$ cat config.mk
export PLATFORM = ihp-sg13g2
export DESIGN_NAME = fetch_unit
export DESIGN_NICKNAME = d
export VERILOG_FILES = /design/src/rtl/fetch_pkg.sv /design/src/rtl/fetch_fifo.sv /design/src/rtl/fetch_unit.sv
export SDC_FILE = /design/constraint.sdc
export NUM_CORES = 1
export LEC_CHECK = 0
export ABC_AREA = 1
export BUFFER_PORTS_ARGS = -buffer_cell sg13g2_buf_4
export CORE_MARGIN = 35
export CORE_UTILIZATION = 50
export DETAILED_ROUTE_END_ITERATION = 7
export PLACE_DENSITY_LB_ADDON = 0.2
export SLEW_MARGIN = 30
export SYNTH_ARGS = -nofsm -noshare
export SYNTH_HDL_FRONTEND = slang
export SYNTH_SLANG_ARGS = --single-unit
$ cat constraint.sdc
create_clock -name clk -period 2.31 [get_ports clk]
set_input_delay 0.1155 -clock clk [delete_from_list [all_inputs] [get_ports clk]]
set_output_delay 0.1155 -clock clk [all_outputs]
set_load 0.005 [all_outputs]
$ cat src/rtl/fetch_pkg.sv
// Shared types and constants for the instruction fetch front end.
// Latency: none (types only); backpressure: n/a.
package fetch_pkg;

  localparam int XLEN        = 32;
  localparam int INSTR_BYTES = 4;

  typedef enum logic [1:0] {
    IDLE,
    REQ,
    WAIT,
    KILL
  } fetch_state_t;

  typedef struct packed {
    logic [XLEN-1:0] instr;
    logic [XLEN-1:0] pc;
  } fetch_entry_t;

endpackage

$ cat src/rtl/fetch_fifo.sv
// Instruction buffer of fetch_entry_t with zero-latency head read and single-cycle flush.
// Latency: push visible at head next cycle; backpressure: caller must not push when full without a pop.
module fetch_fifo
  import fetch_pkg::*;
#(
  parameter int DEPTH = 2
) (
  input  logic                   clk,
  input  logic                   rst_n,
  input  logic                   push,
  input  fetch_entry_t           push_dat,
  input  logic                   pop,
  input  logic                   flush,
  output fetch_entry_t           head_dat,
  output logic                   full,
  output logic                   empty,
  output logic [$clog2(DEPTH):0] count
);

  localparam int AW = $clog2(DEPTH);

  fetch_entry_t  mem_q [DEPTH];
  fetch_entry_t  mem_d [DEPTH];
  logic [AW-1:0] wr_ptr_q, wr_ptr_d;
  logic [AW-1:0] rd_ptr_q, rd_ptr_d;
  logic [AW:0]   count_q, count_d;

  always_comb begin
    mem_d    = mem_q;
    wr_ptr_d = wr_ptr_q;
    rd_ptr_d = rd_ptr_q;
    count_d  = count_q;
    if (flush) begin
      wr_ptr_d = '0;
      rd_ptr_d = '0;
      count_d  = '0;
    end else begin
      if (push) begin
        mem_d[wr_ptr_q] = push_dat;
        wr_ptr_d        = wr_ptr_q + 1'b1;
      end
      if (pop) begin
        rd_ptr_d = rd_ptr_q + 1'b1;
      end
      count_d = count_q + {{AW{1'b0}}, push} - {{AW{1'b0}}, pop};
    end
  end

  always_ff @(posedge clk or negedge rst_n) begin
    if (!rst_n) begin
      for (int i = 0; i < DEPTH; i++) begin
        mem_q[i] <= '0;
      end
      wr_ptr_q <= '0;
      rd_ptr_q <= '0;
      count_q  <= '0;
    end else begin
      mem_q    <= mem_d;
      wr_ptr_q <= wr_ptr_d;
      rd_ptr_q <= rd_ptr_d;
      count_q  <= count_d;
    end
  end

  assign empty    = (count_q == '0);
  assign full     = (count_q == (AW+1)'(DEPTH));
  assign count    = count_q;
  assign head_dat = empty ? '0 : mem_q[rd_ptr_q];

endmodule

$ cat src/rtl/fetch_unit.sv
// Fetch front end: owns the PC, one outstanding imem request, buffers words, flushes on redirect (FETCH_PERF_CNT_EN adds counters).
// Latency: rvalid -> instr_valid +1 cycle, redirect -> new request +1 cycle; backpressure: requests stop while the buffer is full.
module fetch_unit #(
  parameter int              XLEN     = fetch_pkg::XLEN,
  parameter logic [XLEN-1:0] RESET_PC = '0,
  parameter int              DEPTH    = 2
) (
  input  logic            clk,
  input  logic            rst_n,
  output logic            imem_req,
  output logic [XLEN-1:0] imem_addr,
  input  logic            imem_gnt,
  input  logic            imem_rvalid,
  input  logic [XLEN-1:0] imem_rdata,
  output logic            instr_valid,
  output logic [XLEN-1:0] instr,
  output logic [XLEN-1:0] instr_pc,
  input  logic            instr_ready,
  input  logic            redirect,
  input  logic [XLEN-1:0] redirect_target
`ifdef FETCH_PERF_CNT_EN
  ,
  output logic [31:0]     perf_fetched,
  output logic [31:0]     perf_flushed
`endif
);

  import fetch_pkg::*;

  localparam int CW = $clog2(DEPTH) + 1;

  fetch_state_t    state_q, state_d;
  logic [XLEN-1:0] fetch_pc_q, fetch_pc_d;
  logic [XLEN-1:0] req_pc_q, req_pc_d;

  fetch_entry_t    push_entry, head_entry;
  logic            fifo_push, fifo_pop, fifo_full, fifo_empty;
  logic [CW-1:0]   fifo_count;

  logic [XLEN-1:0] redirect_pc;
  logic            granted;
  logic            rsp_live;
  logic            rsp_pending;

  assign redirect_pc = redirect_target & ~XLEN'(3);
  assign imem_req    = (state_q == REQ) && (fifo_count < CW'(DEPTH));
  assign imem_addr   = fetch_pc_q;
  assign granted     = imem_req && imem_gnt;
  assign rsp_live    = imem_rvalid && ((state_q == WAIT) || (state_q == KILL));

  // A response is still owed after this cycle if one was just granted or is outstanding and not returning now.
  assign rsp_pending = granted || (((state_q == WAIT) || (state_q == KILL)) && !imem_rvalid);

  assign instr_valid = !fifo_empty;
  assign fifo_pop    = instr_valid && instr_ready && !redirect;
  assign fifo_push   = (state_q == WAIT) && imem_rvalid && !redirect && (!fifo_full || fifo_pop);
  assign push_entry  = '{instr: imem_rdata, pc: req_pc_q};
  assign instr       = head_entry.instr;
  assign instr_pc    = head_entry.pc;

  always_comb begin
    state_d    = state_q;
    fetch_pc_d = fetch_pc_q;
    req_pc_d   = req_pc_q;
    case (state_q)
      IDLE: state_d = REQ;
      REQ: begin
        if (granted) begin
          req_pc_d   = fetch_pc_q;
          fetch_pc_d = fetch_pc_q + XLEN'(INSTR_BYTES);
          state_d    = WAIT;
        end
      end
      WAIT, KILL: begin
        if (imem_rvalid) state_d = REQ;
      end
      default: state_d = IDLE;
    endcase
    if (redirect) begin
      fetch_pc_d = redirect_pc;
      state_d    = rsp_pending ? KILL : REQ;
    end
  end

  always_ff @(posedge clk or negedge rst_n) begin
    if (!rst_n) begin
      state_q    <= IDLE;
      fetch_pc_q <= RESET_PC;
      req_pc_q   <= '0;
    end else begin
      state_q    <= state_d;
      fetch_pc_q <= fetch_pc_d;
      req_pc_q   <= req_pc_d;
    end
  end

  fetch_fifo #(
    .DEPTH(DEPTH)
  ) u_fifo (
    .clk     (clk),
    .rst_n   (rst_n),
    .push    (fifo_push),
    .push_dat(push_entry),
    .pop     (fifo_pop),
    .flush   (redirect),
    .head_dat(head_entry),
    .full    (fifo_full),
    .empty   (fifo_empty),
    .count   (fifo_count)
  );

`ifdef FETCH_PERF_CNT_EN
  logic [31:0] perf_fetched_q, perf_fetched_d;
  logic [31:0] perf_flushed_q, perf_flushed_d;

  // A redirect cycle costs one, plus every buffered entry and any response it drops.
  always_comb begin
    perf_fetched_d = perf_fetched_q + {31'b0, fifo_pop};
    perf_flushed_d = perf_flushed_q;
    if (redirect) begin
      perf_flushed_d = perf_flushed_q + 32'd1 + 32'(fifo_count) + {31'b0, rsp_live};
    end else if ((state_q == KILL) && imem_rvalid) begin
      perf_flushed_d = perf_flushed_q + 32'd1;
    end
  end

  always_ff @(posedge clk or negedge rst_n) begin
    if (!rst_n) begin
      perf_fetched_q <= '0;
      perf_flushed_q <= '0;
    end else begin
      perf_fetched_q <= perf_fetched_d;
      perf_flushed_q <= perf_flushed_d;
    end
  end

  assign perf_fetched = perf_fetched_q;
  assign perf_flushed = perf_flushed_q;
`endif

endmodule

-- Word-level counts from Yosys, hierarchy flattened
Cells that the tools add are included.
- $add $sub $neg: 5
- reduce and logical (&&, ||, !) cells: 27
- bitwise gates (word level): 3
- muxes and demuxes: 20
- eq/ne operators: 6
- order comparisons: 4
- operators by type and width (operator ; number):
    2-to-1 mux 64 bit ; 5
    bitwise mux 128 bit ; 1
    2-to-1 mux 32 bit ; 3
    demux 64 bit (select 1 bit) ; 1
    adder 32 x 3 -> 32 bit (second input constant) ; 1
    2-to-1 mux 2 bit ; 5
    logical AND 1 bit ; 9
    AND reduction 2 bit ; 4
    nonzero test 2 bit ; 4
    equality test 2 bit (second input constant) ; 3
    != test 3 bit (second input constant) ; 2
    case mux 2 bit (3 select lines) ; 1
    >= comparator 2 bit (second input constant) ; 2
    logical NOT 1 bit ; 4
    logical NOT 2 bit ; 2
    2-to-1 mux 1 bit ; 4
    inverter 1 -> 2 bit ; 2
    logical OR 1 bit ; 3
    adder 1 bit (second input constant) ; 2
    adder 2 x 1 -> 2 bit ; 1
    equality test 2 x 1 -> 1 bit (second input constant) ; 1
    less-than comparator 2 x 1 -> 1 bit (second input constant) ; 1
    less-than comparator 2 bit (second input constant) ; 1
    OR reduction 2 bit ; 1
    2 further kinds ; 2
- input bits: 70
- word-level logic and storage cells: 75
- output and inout bits: 98
- bits in registers: 198

-- Logic depth before layout (Yosys ltp)
Gate-level depths: netlist of the first run.
- word-level depth: 9
- gate-level depth with buffers: 14
- mapped depth without buffers: 14

-- Hierarchy
Synthesis of the first run repeated with hierarchy kept, for this count alone.
- cell total of the unflattened synthesis: 1039
- area total of the unflattened synthesis: 16582.6 µm²
- by module, submodules not included (module ; instances ; cells an instance ; area an instance (µm²) ; seq. area each (µm²)):
    fetch_fifo ; 1 ; 723 ; 11276.5 ; 6466.5
    fetch_unit ; 1 ; 316 ; 5306.1 ; 3037.3

-- Worst setup path after synthesis of the first run
OpenSTA, ideal clock, no wires.
- path type: register to register
- from: reg fetch_pc_q[3], in the netlist imem_addr[3]
- to: reg fetch_pc_q[28], in the netlist imem_addr[28]
- period minus slack after synthesis: 2.342 ns
- library setup time: 0.128 ns
- arrival time: 2.214 ns
- stages on the path, launching flop included: 14
- slack: -0.032 ns
- required time: 2.182 ns
- buffers on the path: 0
- path through: dfrbpq_1 -> nand2_2 -> nor3_2 -> nand4_1 -> nor3_2 -> nand4_1 -> nor3_2 -> nand4_1 -> nor3_2 -> nand4_1 -> nor3_2 -> nand2_2 -> xnor2_1 -> o21ai_1
- longest elaborated chain between the ends: 4
- ends and longest elaborated chain (element ; RTL line ; text):
    start, declared ; fetch_unit.sv:33 ; logic [XLEN-1:0] fetch_pc_q, fetch_pc_d;
    start signal, assigned ; fetch_unit.sv:92 ; fetch_pc_q <= fetch_pc_d;
    adder 32 x 3 -> 32 bit ; fetch_unit.sv:70 ; fetch_pc_d = fetch_pc_q + XLEN'(INSTR_BYTES);
    2-to-1 mux 32 bit ; fetch_unit.sv:68 ; if (granted) begin
    2-to-1 mux 32 bit ; fetch_unit.sv:65 ; case (state_q)
    2-to-1 mux 32 bit ; fetch_unit.sv:79 ; if (redirect) begin
Every way passes these cells. The select of a mux whose other input is x is not followed.
A chain may end at the register's enable or synchronous reset.

-- Worst setup path after layout of the first run
Same ends and word-level chain as after synthesis.

==> run summary, run 1 <==
Root buf cell = buf_8
Simple-Gate Fraction of Synth Area = 0.122
Worst setup EP type = flip-flop
Via/cell ratio = 5.62
Clock sinks = 190
Row count = 46
Layout Cells excl Fill = 1383
Routed wire length = 35000 um
Die X = 249 um
CTS tree = done
Crit Path Class = reg -> reg
Starting Density = 0.514
Register area share after synthesis = 0.584
Synth-to-layout area growth = 34.7%
Avg Cell Area, Syn = 15.6 um2
Failing checks = max-fanout violations
Hold Path Class = in -> reg
Power Density = 469 nW/um2
Die area = 61800 um2
Post-Place Cells = 1253
YS warnings = 1
Top_reg_cell synth = dfrbpq_1
Fin crit share = 0.931
Synth top cells by count = o21ai_1 (234), dfrbpq_1 (190), nand2_1 (190), inv_1 (163), a21oi_1 (73)
Share of layout cells above drive strength 1 = 0.163
Max cap viols = 0
TritonCTS Buffers = 49
Routed wl Metal3 = 16700 um
Metal4 WL = 288 um
Fin nets = 1451
Initial antenna violation count = 0
Arrival time of the worst setup path = 2.39 ns
FF-to-FF path depth = 13
Synth cell types = 22
Final setup viols = 0
Main combinational cell family by area after synthesis = compound AO/OA/AOI/OAI gates
Leakage = 767 nW
Largest vdd supply drop = 5.16 mV
Leading area contributor after synthesis = dfrbpq_1
Synthesized area = 16000 um2
Post-route DRC = 0
DRT Pass-1 Iters = 4
Post-synthesis xor/xnor area fraction = 0.0118
First-pass GRT wire length = 53700 um
Status = finished with violations
Pins over their fanout limit = 1
CP Launch Type = flip-flop
Tmin final = 2.15 ns
Core Area = 31000 um2
Vias in the first global route = 8263
Final antenna-violating net count = 0
DRT iter0 DRCs = 306
Clock latency on the worst-skew pair = 0.37 ns
Die height = 249 um
Top-count cell post-synth = o21ai_1
Layout Utilization = 0.692
Antenna diodes = 0
Fin area = 21500 um2
N_taps = 0
DR top layer = Metal4
GRT Residual Overflow = 0
Placement Cell Area = 18800 um2
DRT Metal2 WL = 18000 um
Max Fclk = 465 MHz
DP HPWL = 26900 um
Critical path required time = 2.55 ns
Clock Skews = 0.00775 ns
Port Buffers = 161
Reg clk slew, reported paths = 0.03 ns
GRT Total Usage = 0.0734
Synth Instances = 1023
Compound-Gate Fraction of Synth Area = 0.193
Unrepaired setup endpoints after global routing = true
H-tree Lvls = 5
Vias after detailed routing = 7777
RePlAce Congestion = 0.533
Worst Hold Path Cells = 4
Largest net degree at the start of global routing = 17
Slew headroom = 0.863
Endpoints failing hold = 0
Worst Tran Pin Value = 0.344 ns
Post-synthesis mux area share = 0
Top cells by area, synth = dfrbpq_1 (58%), o21ai_1 (13%), nand2_1 (8.6%), inv_1 (5.6%), a21oi_1 (4.2%)
Crit-path max FO = 5
Top-area cell type share of the netlist area = 0.584
# IOs = 168
DR WL/cell = 25.3 um
Sum Neg Setup Slack = 0 ns
CTS Buffer Depth = 3
Yosys reg bits = 190
Max Slew Vio Count = 0
-- per-stage QoR --
stage / worst slack (ns) / hold WS (ns) / total power (W)
2_1_floorplan: 0.000325 / 0.213 / 0.00645
3_3_place_gp: 0.264 / 0.277 / 0.00691
3_5_place_dp: 0.181 / 0.281 / 0.00696
4_1_cts: 0.138 / 0.110 / 0.0101
5_1_grt: -0.0315 / 0.105 / 0.0105
6_report: 0.159 / 0.117 / 0.0101
-- report_power, final --
group | internal, W | switching, W
Clock | 0.00207 | 0.00100
Combinational | 0.000510 | 0.000596
Sequential | 0.00560 | 0.000305
Total | 0.00817 | 0.00190
-- state kept, by name, indices dropped and copies added, names as in the netlist --
register         count
imem_addr           30
req_pc_q            30
state_q              2
u_fifo.count         2
u_fifo.mem_q       124
u_fifo.rd_ptr_q      1
u_fifo.wr_ptr_q      1
-- cell usage in the layout (no fill, tap or decap), types with 3 or more instances in the layout --
cell,instances
a21oi_1,73
a22oi_1,27
buf_1,148
buf_16,16
buf_4,161
buf_8,33
dfrbpq_1,186
dfrbpq_2,4
dlygate4sd3_1,66
inv_1,164
nand2_1,190
nand2b_1,3
nand3_1,17
nand4_1,5
nor2_1,18
nor3_1,4
nor3_2,5
o21ai_1,234
tielo,4
xnor2_1,13
-- what timing repair did --
action                     in CTS  in global routing
hold buffers                   66                  0
hold endpoints to repair      100                  0
gates resized for setup         0                  3
setup buffers                   0                 11
setup endpoints to repair       0                  6
-- logic make-up (layout without fill, tap and decap cells) --
| family | Yosys count | after routing |
|---|---|---|
| xor+xnor | 13 | 13 |
| other cells | 1 | 4 |
| compound gates | 334 | 334 |
| buf+inv | 235 | 592 |
| flops | 190 | 190 |
| simple gates | 250 | 250 |
-- routing by layer --
metal,vias to the layer above,track usage
Metal3,77,0.127
Metal5,-,0
Metal4,0,0.0000692
Metal2,3525,0.170
Metal1,4175,-
-- cell type report --
| type | count | area, um2 |
|---|---|---|
| Timing Repair Buffer | 375 | 4490 |
| Clock inverter | 2 | 10.9 |
| Sequential cell | 190 | 9320 |
| Fill cell | 1463 | 9560 |
| Multi-Input combinational cell | 597 | 5220 |
| Inverter | 164 | 896 |
| Clock buffer | 51 | 1520 |
| Tie cell | 4 | 29.0 |
-- final timing paths --
check | to | from | slack [ns]
max reg2reg | imem_addr[28] | imem_addr[3] | 0.16
max | imem_addr[28] | imem_addr[3] | 0.16
min in group asynchronous | imem_addr[28] | rst_n | 0.34
max in group asynchronous | u_fifo.mem_q[112] | rst_n | 1.15
min reg2reg | u_fifo.mem_q[3] | u_fifo.mem_q[3] | 0.29
min | state_q[0] | imem_gnt | 0.12
-- critical path, cell delays in order (launching register included) --
cell and delay (ns):
dfrbpq_2 0.21, nand2_2 0.07, nor3_2 0.11, nand4_1 0.16, nor3_2 0.14, nand4_1 0.20
nor3_2 0.16, nand4_1 0.17, nor3_2 0.12, nand4_1 0.18, nor3_2 0.19, nand2_2 0.11
xnor2_1 0.11, o21ai_1 0.08
(Power assumes the default switching activity.)
==> run 2, diff against run 1 <==
--- a/config.mk
+++ b/config.mk
@@ -11,6 +11,8 @@
 export CORE_UTILIZATION = 50
 export DETAILED_ROUTE_END_ITERATION = 7
 export PLACE_DENSITY_LB_ADDON = 0.2
+export RECOVER_POWER = 50
+export SETUP_SLACK_MARGIN = 0.4
 export SLEW_MARGIN = 30
 export SYNTH_ARGS = -nofsm -noshare
 export SYNTH_HDL_FRONTEND = slang
==> run summary, run 2 (same netlist as run 1, synthesis figures left out) <==
Hold_sp = imem_gnt
Max FFs per register = 124
Die X = 249 um
Max Slew Vio Count = 0
Fin nets = 1451
CTS tree = done
Worst Tran Pin Value = 0.308 ns
Largest vdd supply drop = 4.95 mV
Root buf cell = buf_8
DP HPWL = 26400 um
Vias in the first global route = 8083
Leakage = 766 nW
Share of total power in combinational logic = 0.107
Die area = 61800 um2
Largest net degree at the start of global routing = 17
Clock network power share = 0.305
Endpoints failing hold = 0
Layout Utilization = 0.691
Commonest non-fill, non-tap cell in the layout = o21ai_1
CTS Buffer Depth = 3
Psw = 0.00188 W
CP Launch Type = flip-flop
Via/cell ratio = 5.57
Top reg by flops = u_fifo.mem_q
Antenna diodes = 0
Crit Path Class = reg -> reg
# IOs = 168
Port Buffers = 161
Pins over their fanout limit = 1
CP startpoint = imem_addr[3]
Worst reg2reg path startpoint = imem_addr[3]
Vias after detailed routing = 7704
Max cap viols = 0
Sum Neg Setup Slack = 0 ns
Post-route DRC = 0
Pint = 0.00815 W
Core Area = 31000 um2
Post-Place Cells = 1250
Fin crit share = 0.846
Row count = 46
DRT Pass-1 Iters = 4
Hold Path Class = in -> reg
DRT iter0 DRCs = 243
Clock latency on the worst-skew pair = 0.37 ns
Final antenna-violating net count = 0
Reg clk slew, reported paths = 0.03 ns
Highest-count cells in the layout ignoring fill and taps = o21ai_1 (234), nand2_1 (187), dfrbpq_1 (186), inv_1 (164), buf_1 (147)
Die height = 249 um
Arrival time of the worst setup path = 2.20 ns
Failing checks = max-fanout violations
Worst setup EP type = flip-flop
Final setup viols = 0
Switching Fraction = 0.187
Clock Skews = 0.00511 ns
Tmin final = 1.96 ns
Routed wire length = 34400 um
RePlAce Congestion = 0.531
Crit-path max FO = 3
N_taps = 0
Synth-to-layout area growth = 34.6%
Initial antenna violation count = 0
GRT Residual Overflow = 0
Share of layout cells above drive strength 1 = 0.148
Layout Cells excl Fill = 1383
Starting Density = 0.514
GRT Total Usage = 0.0715
Max Fclk = 511 MHz
H-tree Lvls = 5
First-pass GRT wire length = 52200 um
Fillcell total = 1469
Status = finished with violations
Slew headroom = 0.877
Clock sinks = 190
TritonCTS Buffers = 49
Unrepaired setup endpoints after global routing = true
Critical path required time = 2.56 ns
Reg area = 9320 um2
Sequential share of power = 0.588
DR WL/cell = 24.8 um
Power Density = 467 nW/um2
Multi-input logic area = 5240 um2
-- run 2: cell types whose count changed in the layout (fill, tap and decap cells not counted), sizes merged --
| cell | change |
|---|---|
| dlygate4sd3 | -1 |
| buf | -26 |
| dlygate4sd2 | +27 |
-- run 2: timing repair --
item                       in CTS  in global routing
setup endpoints to repair       7                 14
resized for setup               2                  7
hold endpoints to repair       97                  0
hold buffers                   65                  0
setup buffers                  11                  4
pin swaps                       8                  8
-- run 2: metal layers --
metal	routed length [um]	GRT usage
Metal5	0	0
Metal4	328	0
Metal3	16700	0.126
Metal2	17300	0.163
-- run 2: stage by stage --
stage	hold WS, ns	area [um2]	setup slack, ns	total power (W)
after detailed placement	0.281	18800	0.224	0.00695
after floorplan	0.213	16000	0.00125	0.00645
after CTS	0.0622	21500	0.271	0.0101
after global placement	0.277	18800	0.268	0.00691
after global routing	0.0773	21500	0.132	0.0104
final	0.0751	21500	0.355	0.0100
-- run 2: power groups by stage --
stage                     sequential [W]  clock (W)  combinational (W)
after floorplan                  0.00585          0           0.000598
after global placement           0.00592          0           0.000983
after detailed placement         0.00595          0            0.00100
after CTS                        0.00591    0.00308            0.00109
after global routing             0.00596    0.00322            0.00123
final                            0.00590    0.00306            0.00107
-- run 2: area by class of cell --
| class | count | area share |
|---|---|---|
| Multi-Input combinational cell | 597 | 0.244 |
| Timing Repair Buffer | 375 | 0.208 |
| Clock buffer | 51 | 0.0707 |
| Inverter | 164 | 0.0418 |
| Tie cell | 4 | 0.00135 |
| Clock inverter | 2 | 0.000507 |
| Sequential cell | 190 | 0.434 |
-- run 2: worst paths after layout --
check | to | slack [ns] | depth (start not counted)
worst max-delay path | imem_addr[27] | 0.35 | 16
worst min-delay path | req_pc_q[6] | 0.08 | 3
worst max register to register | imem_addr[27] | 0.35 | 16
worst min register to register | req_pc_q[23] | 0.29 | 2
max in group asynchronous | u_fifo.mem_q[44] | 1.51 | 4
min in group asynchronous | u_fifo.mem_q[34] | 0.28 | 2
-- run 2: critical path, stage by stage (launching register included) --
cell and delay [ns]:
dfrbpq_2 0.18, nand2_2 0.06, nor3_2 0.10, nand4_1 0.15, nor3_2 0.11, nand4_1 0.18, nor3_2 0.12, nand4_1 0.16
nor3_2 0.11, nand4_1 0.20, buf_1 0.11, buf_2 0.08, nor2_2 0.06, nand2_2 0.07, nand2_2 0.04, nand3_1 0.06
nand2_1 0.04
==> run 3, diff against run 2 <==
==> constraint.sdc (replaced) <==
create_clock -name clk -period 1.8 [get_ports clk]
set_input_delay 0.09 -clock clk [delete_from_list [all_inputs] [get_ports clk]]
set_output_delay 0.09 -clock clk [all_outputs]
set_load 0.005 [all_outputs]
==> run summary, run 3 (same netlist as run 1, synthesis figures left out) <==
Reg clk slew, reported paths = 0.03 ns
DRT Pass-1 Iters = 4
Sum Neg Setup Slack = -2.02 ns
Max Fclk = 481 MHz
Largest vdd supply drop = 13.6 mV
Clock sinks = 190
Critical path required time = 2.04 ns
Antenna diodes = 0
Starting Density = 0.514
Largest net degree at the start of global routing = 17
CP Launch Type = flip-flop
Grt Metal4 use = 0
Worst r2r dst = imem_addr[20]
TritonCTS Buffers = 49
Die height = 249 um
Highest-count cells in the layout ignoring fill and taps = o21ai_1 (234), nand2_1 (185), dfrbpq_1 (184), inv_1 (162), buf_4 (154)
Layout Utilization = 0.718
DRT iter0 DRCs = 427
Clock Skews = 0.00518 ns
Routed wire length = 36100 um
Worst-path cell with the longest stage delay = dfrbpq_2
Final antenna-violating net count = 0
Core Area = 31000 um2
Leakage = 738 nW
Final worst setup slack = -0.280 ns
DRT Metal2 WL = 18200 um
N_taps = 0
RePlAce Congestion = 0.534
Top reg by flops = u_fifo.mem_q
Failing checks = max-fanout violations, negative setup slack
Worst setup endpoint = imem_addr[20]
Root buf cell = buf_8
CP Depth = 17
Share of layout cells above drive strength 1 = 0.193
CP delay by family, top = simple AND/OR/NAND/NOR gates
First-pass GRT wire length = 54800 um
Synth-to-layout area growth = 39.7%
Max FFs per register = 124
Slew headroom = 0.905
Vias in the first global route = 8416
Clock latency on the worst-skew pair = 0.38 ns
Pins over their fanout limit = 1
Max cap viols = 0
Routed wl Metal3 = 17300 um
Arrival time of the worst setup path = 2.32 ns
CTS tree = done
Cell mode on critical path = buf_1
Via/cell ratio = 5.63
Crit path cell chain = nand2_2 > nor3_2 > nand4_1 > nor3_2 > nand4_1 > nor3_2 > nand4_1 > buf_1 > buf_1 > buf_1 > buf_1 > buf_1 > buf_1 > buf_2 > o21ai_1 > nand2b_1 > o21ai_1
Endpoints failing hold = 0
Die area = 61800 um2
Fin nets = 1501
DP HPWL = 27100 um
Port Buffers = 161
Gr busiest metal = Metal2
Unrepaired setup endpoints after global routing = true
CP startpoint = imem_addr[2]
Hold Path Class = in -> reg
Tmin final = 2.08 ns
Max Slew Vio Count = 0
# IOs = 168
Worst setup EP type = flip-flop
Row count = 46
Worst Tran Pin Value = 0.239 ns
Vias after detailed routing = 8060
FF-to-FF path depth = 17
DR WL/cell = 25.2 um
Crit-path max FO = 2
Status = finished with violations
Final setup viols = 13
Post-route DRC = 0
Fin crit share = 1.16
Worst reg2reg path startpoint = imem_addr[2]
Grt Metal3 use = 0.131
CTS Buffer Depth = 3
Metal2 usage = 0.174
GRT Residual Overflow = 0
Crit Path Class = reg -> reg
H-tree Lvls = 5
Power Density = 582 nW/um2
Metal4 WL = 588 um
Initial antenna violation count = 0
Commonest non-fill, non-tap cell in the layout = o21ai_1
Max incr delay on CP = 0.19 ns
GRT Total Usage = 0.0752
Reg-to-reg setup timing slack = -0.28 ns
Die X = 249 um
CP Buf/Inv Count = 7
==> run 3: cell types whose count changed in the layout (fill, tap and decap cells not counted), moves of 4 or more <==
cell / before / now
a21oi_1: 73 / 69
buf_8: 33 / 44
a21oi_2: 0 / 4
buf_1: 147 / 141
buf_4: 129 / 154
buf_2: 9 / 29
==> run 3: area by class of cell <==
cell class	count	area, um2
Clock buffer	50	1510
Sequential cell	190	9320
Multi-Input combinational cell	597	5290
Tie cell	4	29.0
Inverter	164	900
Fill cell	1380	8770
Timing Repair Buffer	425	5220
Clock inverter	2	10.9
==> run 3: routing by layer <==
metal,part of all wire,up-vias
Metal1,-,4289
Metal2,0.50,3670
Metal3,0.48,99
Metal4,0.016,2
Metal5,0.00011,-
==> run 3: tightest hold or removal path: cells and delay by family <==
family                 cells  cell delay, ns
AO/OA/AOI/OAI              2            0.13
AND/OR/NAND/NOR            1            0.04
buffers and inverters      4            0.20
==> run 3: worst min-delay path by stage <==
stage                     startpoint                to  slack, ns  cells after the start
floorplan                      rst_n     imem_addr[10]       0.19                      0
global placement    u_fifo.mem_q[32]  u_fifo.mem_q[32]       0.28                      2
detailed placement   u_fifo.mem_q[4]   u_fifo.mem_q[4]       0.28                      2
CTS                      instr_ready   u_fifo.count[0]       0.09                      6
global route             instr_ready   u_fifo.count[1]       0.13                      7
finish                   instr_ready   u_fifo.count[1]       0.13                      7
==> run 3: what timing repair did <==
item                                    in CTS  in global routing
hold buffers                                67                  0
endpoints found under the setup margin     180                177
setup buffers                               19                 15
endpoints found under the hold margin      100                  0
pin swaps                                    3                  4
gates resized for setup                     31                 58
==> run 3: power breakdown <==
group	internal (W)	switching [W]
Combinational	0.000671	0.000784
Clock	0.00265	0.00128
Sequential	0.00718	0.000392
Total	0.0105	0.00246
==> run 3: metrics by stage <==
stage               setup slack [ns]  hold slack [ns]  cell area [um2]  std cells  total power (W)
floorplan                     -0.508            0.187            16000       1026          0.00828
global placement             -0.0759            0.277            19100       1279          0.00890
detailed placement            -0.161            0.281            19100       1279          0.00896
CTS                           -0.173           0.0922            21900       1417           0.0130
global route                  -0.442            0.131            22300       1432           0.0135
finish                        -0.280            0.134            22300       1432           0.0130
